==> src/rtl/qam_pkg.sv <==
// qam_pkg: shared state encoding and preamble symbols for the QAM symbol scheduler
package qam_pkg;
  typedef enum logic [1:0] {IDLE = 2'd0, PREAMBLE = 2'd1, DATA = 2'd2} state_e;
  localparam logic [1:0] PRE_HI = 2'b11;
  localparam logic [1:0] PRE_LO = 2'b00;
endpackage

==> src/rtl/qam_byte_fifo.sv <==
// qam_byte_fifo: 2-deep byte FIFO with flush; push while full is taken only alongside a pop
module qam_byte_fifo (
  input  logic       clk,
  input  logic       rst,
  input  logic       flush_i,
  input  logic       push_i,
  input  logic [7:0] din_i,
  input  logic       pop_i,
  output logic [7:0] dout_o,
  output logic       full_o,
  output logic       empty_o
);
  logic [7:0] mem_q [2];
  logic       wp_q, rp_q, do_push, do_pop;
  logic [1:0] cnt_q;
  assign full_o  = cnt_q[1];
  assign empty_o = cnt_q == 2'd0;
  assign dout_o  = mem_q[rp_q];
  assign do_push = push_i && (!full_o || pop_i);
  assign do_pop  = pop_i && !empty_o;
  always_ff @(posedge clk or posedge rst) begin
    if (rst) begin
      wp_q  <= 1'b0;
      rp_q  <= 1'b0;
      cnt_q <= 2'd0;
    end else if (flush_i) begin
      wp_q  <= 1'b0;
      rp_q  <= 1'b0;
      cnt_q <= 2'd0;
    end else begin
      wp_q  <= wp_q ^ do_push;
      rp_q  <= rp_q ^ do_pop;
      cnt_q <= cnt_q + {1'b0, do_push} - {1'b0, do_pop};
    end
  end
  always_ff @(posedge clk) begin
    if (do_push && !flush_i) mem_q[wp_q] <= din_i;
  end
endmodule

==> src/rtl/qam_symbol_scheduler.sv <==
// qam_symbol_scheduler: frames queued bytes into bursts of alternating preamble symbols
// followed by MSB-first dibits, each symbol held for SPS clocks
module qam_symbol_scheduler
  import qam_pkg::*;
#(
  parameter int SPS          = 16,
  parameter int PREAMBLE_LEN = 8
) (
  input  logic       clk,
  input  logic       rst,
  input  logic [7:0] byte_in,
  input  logic       byte_valid,
  output logic       byte_ready,
  input  logic       abort,
  output logic [1:0] data_out,
  output logic       tx_en,
  output logic       symbol_strobe,
  output logic       burst_done
);
  localparam int SW = $clog2(SPS);
  localparam int PW = PREAMBLE_LEN > 1 ? $clog2(PREAMBLE_LEN) : 1;
  state_e        state_q, state_d;
  logic [SW-1:0] cnt_q, cnt_d;
  logic [PW-1:0] pre_q, pre_d;
  logic [1:0]    dib_q, dib_d, data_q, data_d;
  logic [7:0]    sh_q, sh_d, head;
  logic          done_q, done_d, rdy_q, full, empty, last, push, pop;
  assign last          = cnt_q == SW'(SPS - 1);
  assign byte_ready    = rdy_q && !full && !abort;
  assign push          = byte_valid && byte_ready;
  assign pop           = state_q == DATA && cnt_q == '0 && dib_q == 2'd0 && !abort;
  assign data_out      = data_q;
  assign tx_en         = state_q != IDLE;
  assign symbol_strobe = state_q != IDLE && cnt_q == '0;
  assign burst_done    = done_q;
  qam_byte_fifo u_fifo (
    .clk(clk), .rst(rst), .flush_i(abort), .push_i(push), .din_i(byte_in),
    .pop_i(pop), .dout_o(head), .full_o(full), .empty_o(empty)
  );
  // The head byte is latched into sh_q when its first dibit goes out; the pop follows a cycle later
  always_comb begin
    state_d = state_q;
    cnt_d   = last ? '0 : cnt_q + 1'b1;
    pre_d   = pre_q;
    dib_d   = dib_q;
    sh_d    = sh_q;
    data_d  = data_q;
    done_d  = 1'b0;
    if (abort) begin
      state_d = IDLE;
      cnt_d   = '0;
      pre_d   = '0;
      dib_d   = 2'd0;
      data_d  = 2'b00;
    end else if (state_q == IDLE) begin
      cnt_d = '0;
      if (!empty) begin
        state_d = PREAMBLE;
        pre_d   = '0;
        data_d  = PRE_HI;
      end
    end else if (last) begin
      if (state_q == PREAMBLE && pre_q != PW'(PREAMBLE_LEN - 1)) begin
        pre_d  = pre_q + 1'b1;
        data_d = pre_q[0] ? PRE_HI : PRE_LO;
      end else if (state_q == PREAMBLE || dib_q == 2'd3) begin
        dib_d   = 2'd0;
        pre_d   = '0;
        state_d = empty ? IDLE : DATA;
        data_d  = empty ? 2'b00 : head[7:6];
        sh_d    = {head[5:0], 2'b00};
        done_d  = empty;
      end else begin
        dib_d  = dib_q + 2'd1;
        data_d = sh_q[7:6];
        sh_d   = {sh_q[5:0], 2'b00};
      end
    end
  end
  always_ff @(posedge clk or posedge rst) begin
    if (rst) begin
      state_q <= IDLE;
      cnt_q   <= '0;
      pre_q   <= '0;
      dib_q   <= 2'd0;
      sh_q    <= 8'd0;
      data_q  <= 2'b00;
      done_q  <= 1'b0;
      rdy_q   <= 1'b0;
    end else begin
      state_q <= state_d;
      cnt_q   <= cnt_d;
      pre_q   <= pre_d;
      dib_q   <= dib_d;
      sh_q    <= sh_d;
      data_q  <= data_d;
      done_q  <= done_d;
      rdy_q   <= 1'b1;
    end
  end
endmodule

==> config.mk <==
export PLATFORM = asap7
export DESIGN_NAME = qam_symbol_scheduler
export DESIGN_NICKNAME = d
export VERILOG_FILES = /design/src/rtl/qam_pkg.sv /design/src/rtl/qam_byte_fifo.sv /design/src/rtl/qam_symbol_scheduler.sv
export SDC_FILE = /design/constraint.sdc
export NUM_CORES = 1
export LEC_CHECK = 0
export BUFFER_PORTS_ARGS = -buffer_cell BUFx4_ASAP7_75t_R
export CORE_ASPECT_RATIO = 2
export CORE_MARGIN = 1.2
export CORE_UTILIZATION = 40
export CORNER = WC
export CTS_CLUSTER_DIAMETER = 15
export CTS_CLUSTER_SIZE = 14
export DETAILED_ROUTE_END_ITERATION = 12
export GPL_ROUTABILITY_DRIVEN = 0
export HOLD_SLACK_MARGIN = 2.0
export PLACE_DENSITY = 0.61
export SYNTH_ARGS = -nofsm -noshare
export SYNTH_HDL_FRONTEND = slang
export SYNTH_SLANG_ARGS = --single-unit
==> constraint.sdc <==
# times in ps, capacitances in fF
create_clock -name clk -period 650 [get_ports clk]
set_input_delay 0 -clock clk [delete_from_list [all_inputs] [get_ports clk]]
set_output_delay 0 -clock clk [all_outputs]
set_load 5 [all_outputs]
Word level (Yosys, flattened, before mapping)
Memories as Yosys holds them, arrays and structs flattened.
Index checks and enable logic that the tools add are counted.
{ "classes": {"add_sub_neg": 5, "eq_ne": 9, "mux": 40, "bitwise_logic": 5, "reduce_logical": 30} }
{ "op_table": {"columns": ["op", "n"], "rows": [
  ["2-to-1 mux 2 bit", 21],
  ["2-to-1 mux 3 bit", 6],
  ["2-to-1 mux 4 bit", 3],
  ["logical AND 1 bit", 11],
  ["2-to-1 mux 1 bit", 9],
  ["inequality test 3 bit (second input constant)", 3],
  ["2-to-1 mux 8 bit", 1],
  ["AND reduction 4 bit", 2],
  ["logical NOT 2 bit", 3],
  ["AND reduction 3 bit", 2],
  ["nonzero test 3 bit", 2],
  ["adder 4 x 1 -> 4 bit (second input constant)", 1],
  ["== test 2 bit (second input constant)", 2],
  ["== test 4 bit (second input constant)", 1],
  ["logical NOT 4 bit", 1],
  ["inequality test 2 bit (second input constant)", 2],
  ["nonzero test 2 bit", 2],
  ["nonzero test 4 bit", 1],
  ["adder 3 x 1 -> 3 bit (second input constant)", 1],
  ["logical NOT 1 bit", 3],
  ["inverter 1 bit", 3],
  ["adder 2 x 1 -> 2 bit", 1],
  ["adder 2 x 1 -> 2 bit (second input constant)", 1],
  ["== test 2 x 1 -> 1 bit (second input constant)", 1],
  ["4 further kinds", 6]
]} }
{ "word_totals": {"reg_bits": 27, "mem_bits_rw": 16, "inputBits": 12, "output_inout_bits": 6, "wordCells": 101, "memories": 1} }
{ "memory_table": {"columns": ["name", "depth", "width", "rd", "rd_ports_with_merged_regs", "wr", "line_no", "source"], "rows": [
  ["u_fifo.mem_q", 2, 8, 1, 0, 1, "qam_byte_fifo.sv:13", "logic [7:0] mem_q [2];"]
]} }

Depth between registers and ports, before layout
Gate-level depths: netlist (run 1).
{ "depth": {"depth_word": 9, "ltp_mapped": 8, "mapped_depth_nobuf": 5} }

Modules after synthesis
From an unflattened synthesis (run 1), not the netlist that was laid out.
{ "unflattened": {"hier_cells": 230, "area_unflattened_um2": 31.799} }
{ "modules_own_cells": {"columns": ["module", "instances", "cells_per_inst", "area_each_um2", "seq_area_each_um2"], "rows": [
  ["qam_symbol_scheduler", 1, 122, 17.540, 7.961],
  ["qam_byte_fifo", 1, 108, 14.259, 6.182]
]} }

Least setup slack after synthesis (run 1)
Ideal clock, no wire load.
{ "synth_path": {"kind": "reg-to-reg", "startpoint": "register cnt_q[0]", "endpoint": "register state_q[1]", "setup_ps": 36.8, "arrival_time_ps": 404.8, "slack_ps": 208.4, "path_stages_with_launch": 7, "n_path_buf": 1, "synth_period_minus_slack_ps": 441.6, "cell_sequence": "DFFASRHQNx1 > OR4x1 > BUFx6f > OR3x1 > OA211x2 > OR4x2 > OAI21x1"} }
{ "synth_via": {"elab_chain_len": 3} }
{ "synth_rtl": {"columns": ["element", "line_no", "source"], "rows": [
  ["from (decl)", "qam_symbol_scheduler.sv:23", "logic [SW-1:0] cnt_q, cnt_d;"],
  ["from (signal assigned)", "qam_symbol_scheduler.sv:92", "cnt_q <= cnt_d;"],
  ["== test 4 bit", "qam_symbol_scheduler.sv:28", "assign last = cnt_q == SW'(SPS - 1);"],
  ["nonzero test 3 bit (no source line)", null, null],
  ["AND reduction 4 bit (no source line)", null, null],
  ["to (signal assigned)", "qam_symbol_scheduler.sv:91", "state_q <= state_d;"],
  ["to (decl)", "qam_symbol_scheduler.sv:22", "state_e state_q, state_d;"]
]} }
Every way passes these cells.
A chain may end at the register's enable or synchronous reset.

Worst setup path in the final report (run 1)
Ends and elaborated chain as after synthesis.

==> results of run 1 <==
power groups by stage:
stage          combinational (mW)  clock, mW  sequential (mW)
3_5_place_dp               0.0593          0           0.0698
6_report                   0.0608     0.0481           0.0681
4_1_cts                    0.0610     0.0488           0.0681
2_1_floorplan              0.0519          0           0.0672
5_1_grt                    0.0640     0.0504           0.0687
3_3_place_gp               0.0592          0           0.0696
metal layers:
layer | vias to the layer above | global-route usage, % | routed length, um
M2 | 1133 | 9.96 | 173
M5 | 0 | 2.40 | 19
M6 | 0 | 0 | 0
M4 | 17 | 1.75 | 22
M7 | - | 0 | 0
M1 | 811 | - | -
M3 | 51 | 13.6 | 313
through the flow:
step	power, mW	utilization, %	setup WS [ps]
final	0.177	51.3	180
after global routing	0.183	51.3	168
after CTS	0.178	51.3	181
after detailed placement	0.129	47.7	188
after global placement	0.129	47.7	192
after floorplan	0.119	-	208
repair_timing:
action,CTS,global route
endpoints found under the hold margin,47,0
hold buffers,19,0
resized for setup,0,0
worst max-delay path, cell delays in order (launching register included):
cell,delay (ps)
DFFASRHQNx1,125
OR4x1,99
OR3x1,54
OA211x2,67
OR4x2,75
OAI21x1,14
Yosys cell counts, types with 3 or more instances:
library cell,number
OAI21x1,3
AOI221x1,4
OA21x2,19
OR3x1,7
NAND2x1,31
AND4x1,3
AO21x1,15
DFFASRHQNx1,25
AO32x1,5
NOR2x1,5
XNOR2x2,4
AND2x2,9
DFFHQNx1,16
AND3x1,13
BUFx2,8
INVx1,19
OR2x2,4
registers in the layout (all words and copies together) (netlist names), 2 cells and up:
| register | count |
|---|---|
| u_fifo.mem_q | 16 |
| sh_q | 6 |
| cnt_q | 4 |
| pre_q | 3 |
| data_out | 2 |
| dib_q | 2 |
| state_q | 2 |
| u_fifo.cnt_q | 2 |
cell families (layout without fill, tap and decap cells):
family                    after synthesis  in the layout
other                                   1             26
and+or+nand+nor                        80             80
xor gates and xnor gates                4              4
buffers and inverters                  33             65
AOI/OAI and AO/OA                      54             54
DFF                                    41             41
worst max-delay path by stage:
stage	end	start	depth (start not counted)
2_1_floorplan	state_q[1]	cnt_q[0]	6
3_3_place_gp	state_q[1]	cnt_q[0]	5
3_5_place_dp	state_q[1]	cnt_q[0]	5
4_1_cts	state_q[1]	cnt_q[0]	5
5_1_grt	state_q[1]	cnt_q[0]	5
6_report	state_q[1]	cnt_q[0]	5
layout make-up:
cell class / count / area, um2
clock buffer: 7 / 1.15
clock inverter: 1 / 0.0729
fill: 406 / 35.3
inverter: 20 / 0.889
multi-input combinational: 138 / 14.0
sequential: 41 / 14.1
tap: 88 / 2.57
tie: 26 / 1.14
timing repair buffer: 37 / 3.19
==> metrics.txt, run 1 <==
Core ar.=72.5 um2; DP Cell Count=331; Simple-Gate Fraction of Synth Area=24.3%; final WL=528 um; reg-to-reg startpoint=cnt_q[0]; Setup Fix Bufs, Post-CTS=0; Least-Margin Pin Slew=between 150 and 200 ps; RSZ-0062 raised after global routing=false; Hold Path Stages=4; Antenna Cells=0; worst-path fanout max=7; DRC=0; WHS=12.2 ps; total negative slack=0 ps; status=complete, no violations; starting density of the core=41.7%; Synth area leaders=DFFASRHQNx1 31%, DFFHQNx1 15%, NAND2x1 9.0%; final HPWL from detailed placement=404 um; depth of the CTS H-tree=2; PortBufs=17; post-route insts no fill=358; sequential power share=38.5%; GRT overflow=0; worst skew pair latency=between 80 and 90 ps; routed len/inst=1.47 um; area share of the largest cell type after synthesis=between 30% and 40%; main combinational cell family by area after synthesis=simple AND/OR/NAND/NOR gates; Root Driver=BUFx4; power per cell area=between 4000 and 5000 nW/um2; vias in the first global route=1969; most frequent cells in the layout=31 x NAND2x1, 26 x TIEHIx1, 25 x DFFASRHQNx1; Final #Nets=around 280; critical path arrival=518 ps; Reg-to-Reg End=state_q[1]; Pre-antenna DRT Iters=2; hold_sp=abort; Sw Share=32.3%; Gate power share=34.3%; total leakage power=roughly 370 nW; post-route ant nets=0; Mapped Avg Cell Area=0.142 um2; Crit Path Category=register to register; CP endpoint kind=register; max-slew violations=0; Int Pwr=0.120 mW; clk_skew=between 6 and 7 ps; via count=2012; Design Area, Final=about 37 um2; fin crit share=72.4%; switching power of the nets=0.0571 mW; crit path time final=470 ps; Initial DRC Count=46; Async SR Flop Fraction=around three fifths; Worst slew margin=46.1%; Unique masters post-synth=33; VDD IR max=1.02 mV; Total Routing Usage GR=under 10%; post-synthesis xor/xnor area fraction=2.12%; reg2reg setup slack=~180 ps; Die Area=126 um2; warning count from the yosys run=1; part of the power in the clock network=27.2%; final setup fails=0; Hold Path Class=input pin to register; Avg Vias per Cell=5.62; cell taking the most area after synthesis=DFFASRHQNx1; Placed Area=34.6 um2; die width=roughly 8.5 um; Post-Syn Instances=213; Synth Flop Type=DFFASRHQNx1; Max-Cap Viols=0; CTS sink count=41; adder-cell share of the synthesized area=0%; synthesized area=30.2 um2; Bufs on Longest Clock Path=2; # IOs=18; compound-cell area share of the yosys netlist=20.0%; first-pass GRT wire length=887 um; largest net degree at the start of global routing=26; critical path required time=~700 ps; commonest non-fill, non-tap cell in the layout=NAND2x1; fmax=~2100 MHz; Hold Path End=cnt_q[1]; CTS tree=done; Synth Register Bits=41; # rows=between 40 and 50; CP Launch Type=register; Layout area overhead=23.0%; Seq/Total Area, Yosys=46.8%; cell count of the worst reg-to-reg path=5; height of the chip=14.7 um; final hold violations=0; layout cell share with drive strength beyond 1=32.2%; Clk pin slew, worst setup/hold paths=39 ps; total CTS buffers=5
Power figures use the tool's default switching activity.
==> run 2, diff against run 1 <==
==> constraint.sdc (replaced) <==
# times in ps, capacitances in fF
create_clock -name clk -period 480 [get_ports clk]
set_input_delay 0 -clock clk [delete_from_list [all_inputs] [get_ports clk]]
set_output_delay 0 -clock clk [all_outputs]
set_load 5 [all_outputs]
==> metrics.txt, run 2 (same netlist as run 1, synthesis figures left out) <==
Max-Cap Viols=0; CTS tree=done; depth of the CTS H-tree=2; cell count of the worst reg-to-reg path=5; Clk pin slew, worst setup/hold paths=37 ps; Top reg by flops=u_fifo.mem_q; CTS sink count=41; vias in the first global route=~2000; VDD IR max=1.23 mV; post-route ant nets=0; height of the chip=~15 um; Worst slew margin=24.9%; Die Area=approximately 130 um2; Avg Vias per Cell=5.45; worst skew pair latency=82 ps; Final #Nets=289; Post-CTS Resized=0; final setup fails=0; via count=1993; final WL=523 um; Total Routing Usage GR=between 5 and 6%; min setup slack post-route=46.8 ps; GRT overflow=0; final HPWL from detailed placement=407 um; Bufs on Longest Clock Path=2; PortBufs=17; commonest non-fill, non-tap cell in the layout=NAND2x1; Pwr Total=0.224 mW; fmax=2310 MHz; RSZ-0062 raised after global routing=false; crit path time final=roughly 430 ps; critical path arrival=481 ps; worst-path fanout max=6; Hold Path Class=input pin to async pin; Root Driver=BUFx4; status=complete, no violations; Crit Path Category=register to register; total leakage power=roughly 370 nW; # rows=44; Largest register FFs=16; total negative slack=0 ps; Reg-to-Reg End=state_q[1]; die width=8.55 um; first-pass GRT wire length=slightly below 900 um; Least-Margin Pin Slew=240 ps; power per cell area=6000 nW/um2; Antenna Cells=0; critical path required time=528 ps; CP endpoint kind=register; reg-to-reg startpoint=cnt_q[2]; final hold violations=0; max-slew violations=0; post-route insts no fill=366; Pre-antenna DRT Iters=2; most frequent cells in the layout=31 x NAND2x1, 28 x BUFx2, 26 x TIEHIx1; Core ar.=72.5 um2; Layout area overhead=23.7%; routed len/inst=1.43 um; starting density of the core=41.7%; DP Cell Count=339; Regs by FF count=u_fifo.mem_q (16), sh_q (6), cnt_q (4); pre-CTS setup slack=a little over 50 ps; layout cell share with drive strength beyond 1=34.2%; reg2reg setup slack=47 ps; # IOs=18; clk_skew=5.18 ps; DRC=0; total CTS buffers=5; largest net degree at the start of global routing=19; CP Launch Type=register; fin crit share=approximately 90%; Initial DRC Count=between 40 and 50
run 2: changes by cell type in the layout (fill, tap and decap cells not counted):
cell,previous run,this run
BUFx2,20,28
INVx3,1,2
BUFx24,1,0
run 2: worst max-delay path by stage:
stage / from / end / slack [ps]
CTS: cnt_q[2] / state_q[1] / 47
floorplan: cnt_q[0] / state_q[1] / 38
finish: cnt_q[2] / state_q[1] / 47
global route: cnt_q[2] / state_q[1] / 37
detailed placement: cnt_q[2] / state_q[1] / 51
global placement: cnt_q[2] / state_q[1] / 57
run 2: critical path, cell delays in order (launching register included):
cell and delay, ps:
DFFASRHQNx1 118, OR4x1 78, OR3x1 48, OA211x2 67, OR4x2 75, OAI21x1 14
run 2: what timing repair did:
item	4_1_cts	5_1_grt
hold buffers	19	0
setup buffers	0	0
hold endpoints to repair	39	0
setup endpoints to repair	0	0
run 2: per-layer routing:
layer  global-route usage (%)  up-vias  wire (um)
M1                          -      827          -
M2                       9.47     1108        168
M3                       13.3       42        313
M4                       1.72       16         24
M5                       2.40        0         18
M6                          0        0          0
M7                          0        -          0
run 2: power breakdown:
group | switching (mW) | internal, mW | total [mW]
combinational | 0.0419 | 0.0432 | 0.0853
sequential | 0.00870 | 0.0814 | 0.0902
clock | 0.0260 | 0.0229 | 0.0489
run 2: area by class of cell:
cell class | instances | area [um2]
clock buffers | 6 | 0.714
multi-input cells | 138 | 14.0
clock inverters | 2 | 0.146
flip-flops and latches | 41 | 14.1
repair buffers | 45 | 3.78
tie cells | 26 | 1.14
fillers | 426 | 35.1
well taps | 88 | 2.57
inverters | 20 | 0.889
run 2: per-stage QoR:
step | hold WS, ps | area (um2) | util (%)
6_report | 11.0 | 37.4 | 51.6
5_1_grt | 10.1 | 37.4 | 51.6
4_1_cts | 12.8 | 37.4 | 51.6
3_5_place_dp | 55.5 | 35.1 | 48.5
3_3_place_gp | 55.3 | 35.1 | 48.5
2_1_floorplan | 17.1 | 31.3 | -
==> run 3, diff against run 2 <==
--- a/config.mk
+++ b/config.mk
@@ -7,7 +7,6 @@
 export LEC_CHECK = 0
 export BUFFER_PORTS_ARGS = -buffer_cell BUFx4_ASAP7_75t_R
 export CORE_ASPECT_RATIO = 2
-export CORE_MARGIN = 1.2
 export CORE_UTILIZATION = 40
 export CORNER = WC
 export CTS_CLUSTER_DIAMETER = 15
==> constraint.sdc (replaced) <==
# times in ps, capacitances in fF
create_clock -name clk -period 465 [get_ports clk]
set_input_delay 0 -clock clk [delete_from_list [all_inputs] [get_ports clk]]
set_output_delay 0 -clock clk [all_outputs]
set_load 5 [all_outputs]
==> metrics.txt, run 3 (same netlist as run 1, synthesis figures left out) <==
status=complete, no violations; max-slew violations=0; via count=2049; top routing layer used=M5; largest net degree at the start of global routing=18; Post-CTS Resized=0; most frequent cells in the layout=31 x NAND2x1, 31 x BUFx2, 26 x TIEHIx1; # rows=45; Crit Path Category=register to register; Root Driver=BUFx4; power per cell area=between 6000 and 7000 nW/um2; layout cell share with drive strength beyond 1=34.9%; post-route ant nets=0; clk_skew=6.05 ps; RSZ-0062 raised after global routing=false; CP max stage cell=DFFASRHQNx1; DP Cell Count=~340; Final #Nets=roughly 290; height of the chip=about 14 um; final WL=531 um; CTS sink count=41; starting density of the core=40.8%; Layout area overhead=25.8%; Detail Route M3 WL=between 300 and 400 um; die width=8.15 um; Pre-antenna DRT Iters=3; Total Routing Usage GR=6.02%; WL M4=approximately 27 um; PortBufs=17; # IOs=18; wl on M2=about 170 um; Max-Cap Viols=0; Core ar.=74.1 um2; depth of the CTS H-tree=2; Bufs and invs on worst path=0; fmax=2350 MHz; critical path arrival=between 400 and 500 ps; CP top delay family=simple AND/OR/NAND/NOR gates; post-route insts no fill=around 370; Worst slew margin=47.7%; Largest register FFs=16; Regs by FF count=u_fifo.mem_q (16), sh_q (6), cnt_q (4); vias in the first global route=2056; routed len/inst=1.43 um; worst-path fanout max=6; total CTS buffers=5; first-pass GRT wire length=892 um; Die Area=116 um2; CTS tree=done; total leakage power=385 nW; critical path required time=519 ps; Setup Fix Bufs, Post-CTS=0; final HPWL from detailed placement=410 um; Antenna Cells=0; CP Cell Sequence=OR4x1 -> OR3x1 -> OA211x2 -> OR4x2 -> OAI21x1; CP Launch Type=register; total negative slack=0 ps; final hold violations=0; GRT overflow=0; Worst path max stage delay=106 ps; Clk pin slew, worst setup/hold paths=about 39 ps; VDD IR max=about 1.7 mV; Hold Path Class=input pin to register; final setup fails=0; Avg Vias per Cell=5.52; worst skew pair latency=82 ps; Design Area, Final=38.0 um2; WHS=between 15 and 20 ps; DRC=0; crit path time final=426 ps; Bufs on Longest Clock Path=2; Least-Margin Pin Slew=167 ps; fin crit share=91.6%; Top reg by flops=u_fifo.mem_q; Initial DRC Count=47; Placed Area=35.3 um2; CP endpoint kind=register
run 3: layout make-up:
| type | count | area [um2] |
|---|---|---|
| tap | 90 | 2.62 |
| fill | 440 | 36.1 |
| clock inverter | 1 | 0.0729 |
| inverter | 20 | 0.889 |
| tie | 26 | 1.14 |
| sequential | 41 | 14.1 |
| clock buffer | 7 | 1.15 |
| timing repair buffer | 48 | 3.99 |
| multi-input combinational | 138 | 14.0 |
run 3: final timing paths:
| path | start | to | slack, ps | cells after the start |
|---|---|---|---|---|
| hold reg to reg | dib_q[0] | dib_q[0] | 93 | 1 |
| setup reg to reg | cnt_q[3] | state_q[1] | 39 | 5 |
| setup / recovery | cnt_q[3] | state_q[1] | 39 | 5 |
| hold / removal | byte_in[1] | u_fifo.mem_q[1][1] | 15 | 4 |
| min in group asynchronous | rst | burst_done | 16 | 4 |
| max in group asynchronous | rst | u_fifo.wp_q | 312 | 5 |
run 3: tightest hold or removal path, cell delays in order:
cell	delay, ps
BUFx2	23
BUFx4	37
BUFx2	29
OA21x2	35
run 3: power breakdown:
part	internal [mW]	leakage, nW	switching (mW)	total, mW
Combinational	0.0448	256	0.0435	0.0885
Sequential	0.0840	105	0.00920	0.0933
Clock	0.0398	23.5	0.0280	0.0679
Total	0.169	385	0.0807	0.250
run 3: timing repair:
| action | CTS | global route |
|---|---|---|
| setup endpoints to repair | 0 | 0 |
| hold buffers | 20 | 0 |
| endpoints found under the hold margin | 34 | 0 |
run 3: stage by stage:
| stage | setup slack, ps | util, % | power, mW |
|---|---|---|---|
| 2_1_floorplan | 23.4 | - | 0.166 |
| 3_3_place_gp | 49.2 | 47.7 | 0.181 |
| 3_5_place_dp | 45.9 | 47.7 | 0.182 |
| 4_1_cts | 40.2 | 51.3 | 0.251 |
| 5_1_grt | 30.4 | 51.3 | 0.258 |
| 6_report | 39.2 | 51.3 | 0.250 |
run 3: metal layers:
layer  track usage, %  vias up
M6                  0        0
M5               2.65        0
M2               9.86     1130
M7                  0        -
M3               14.6       69
M4               1.71       17
M1                  -      833
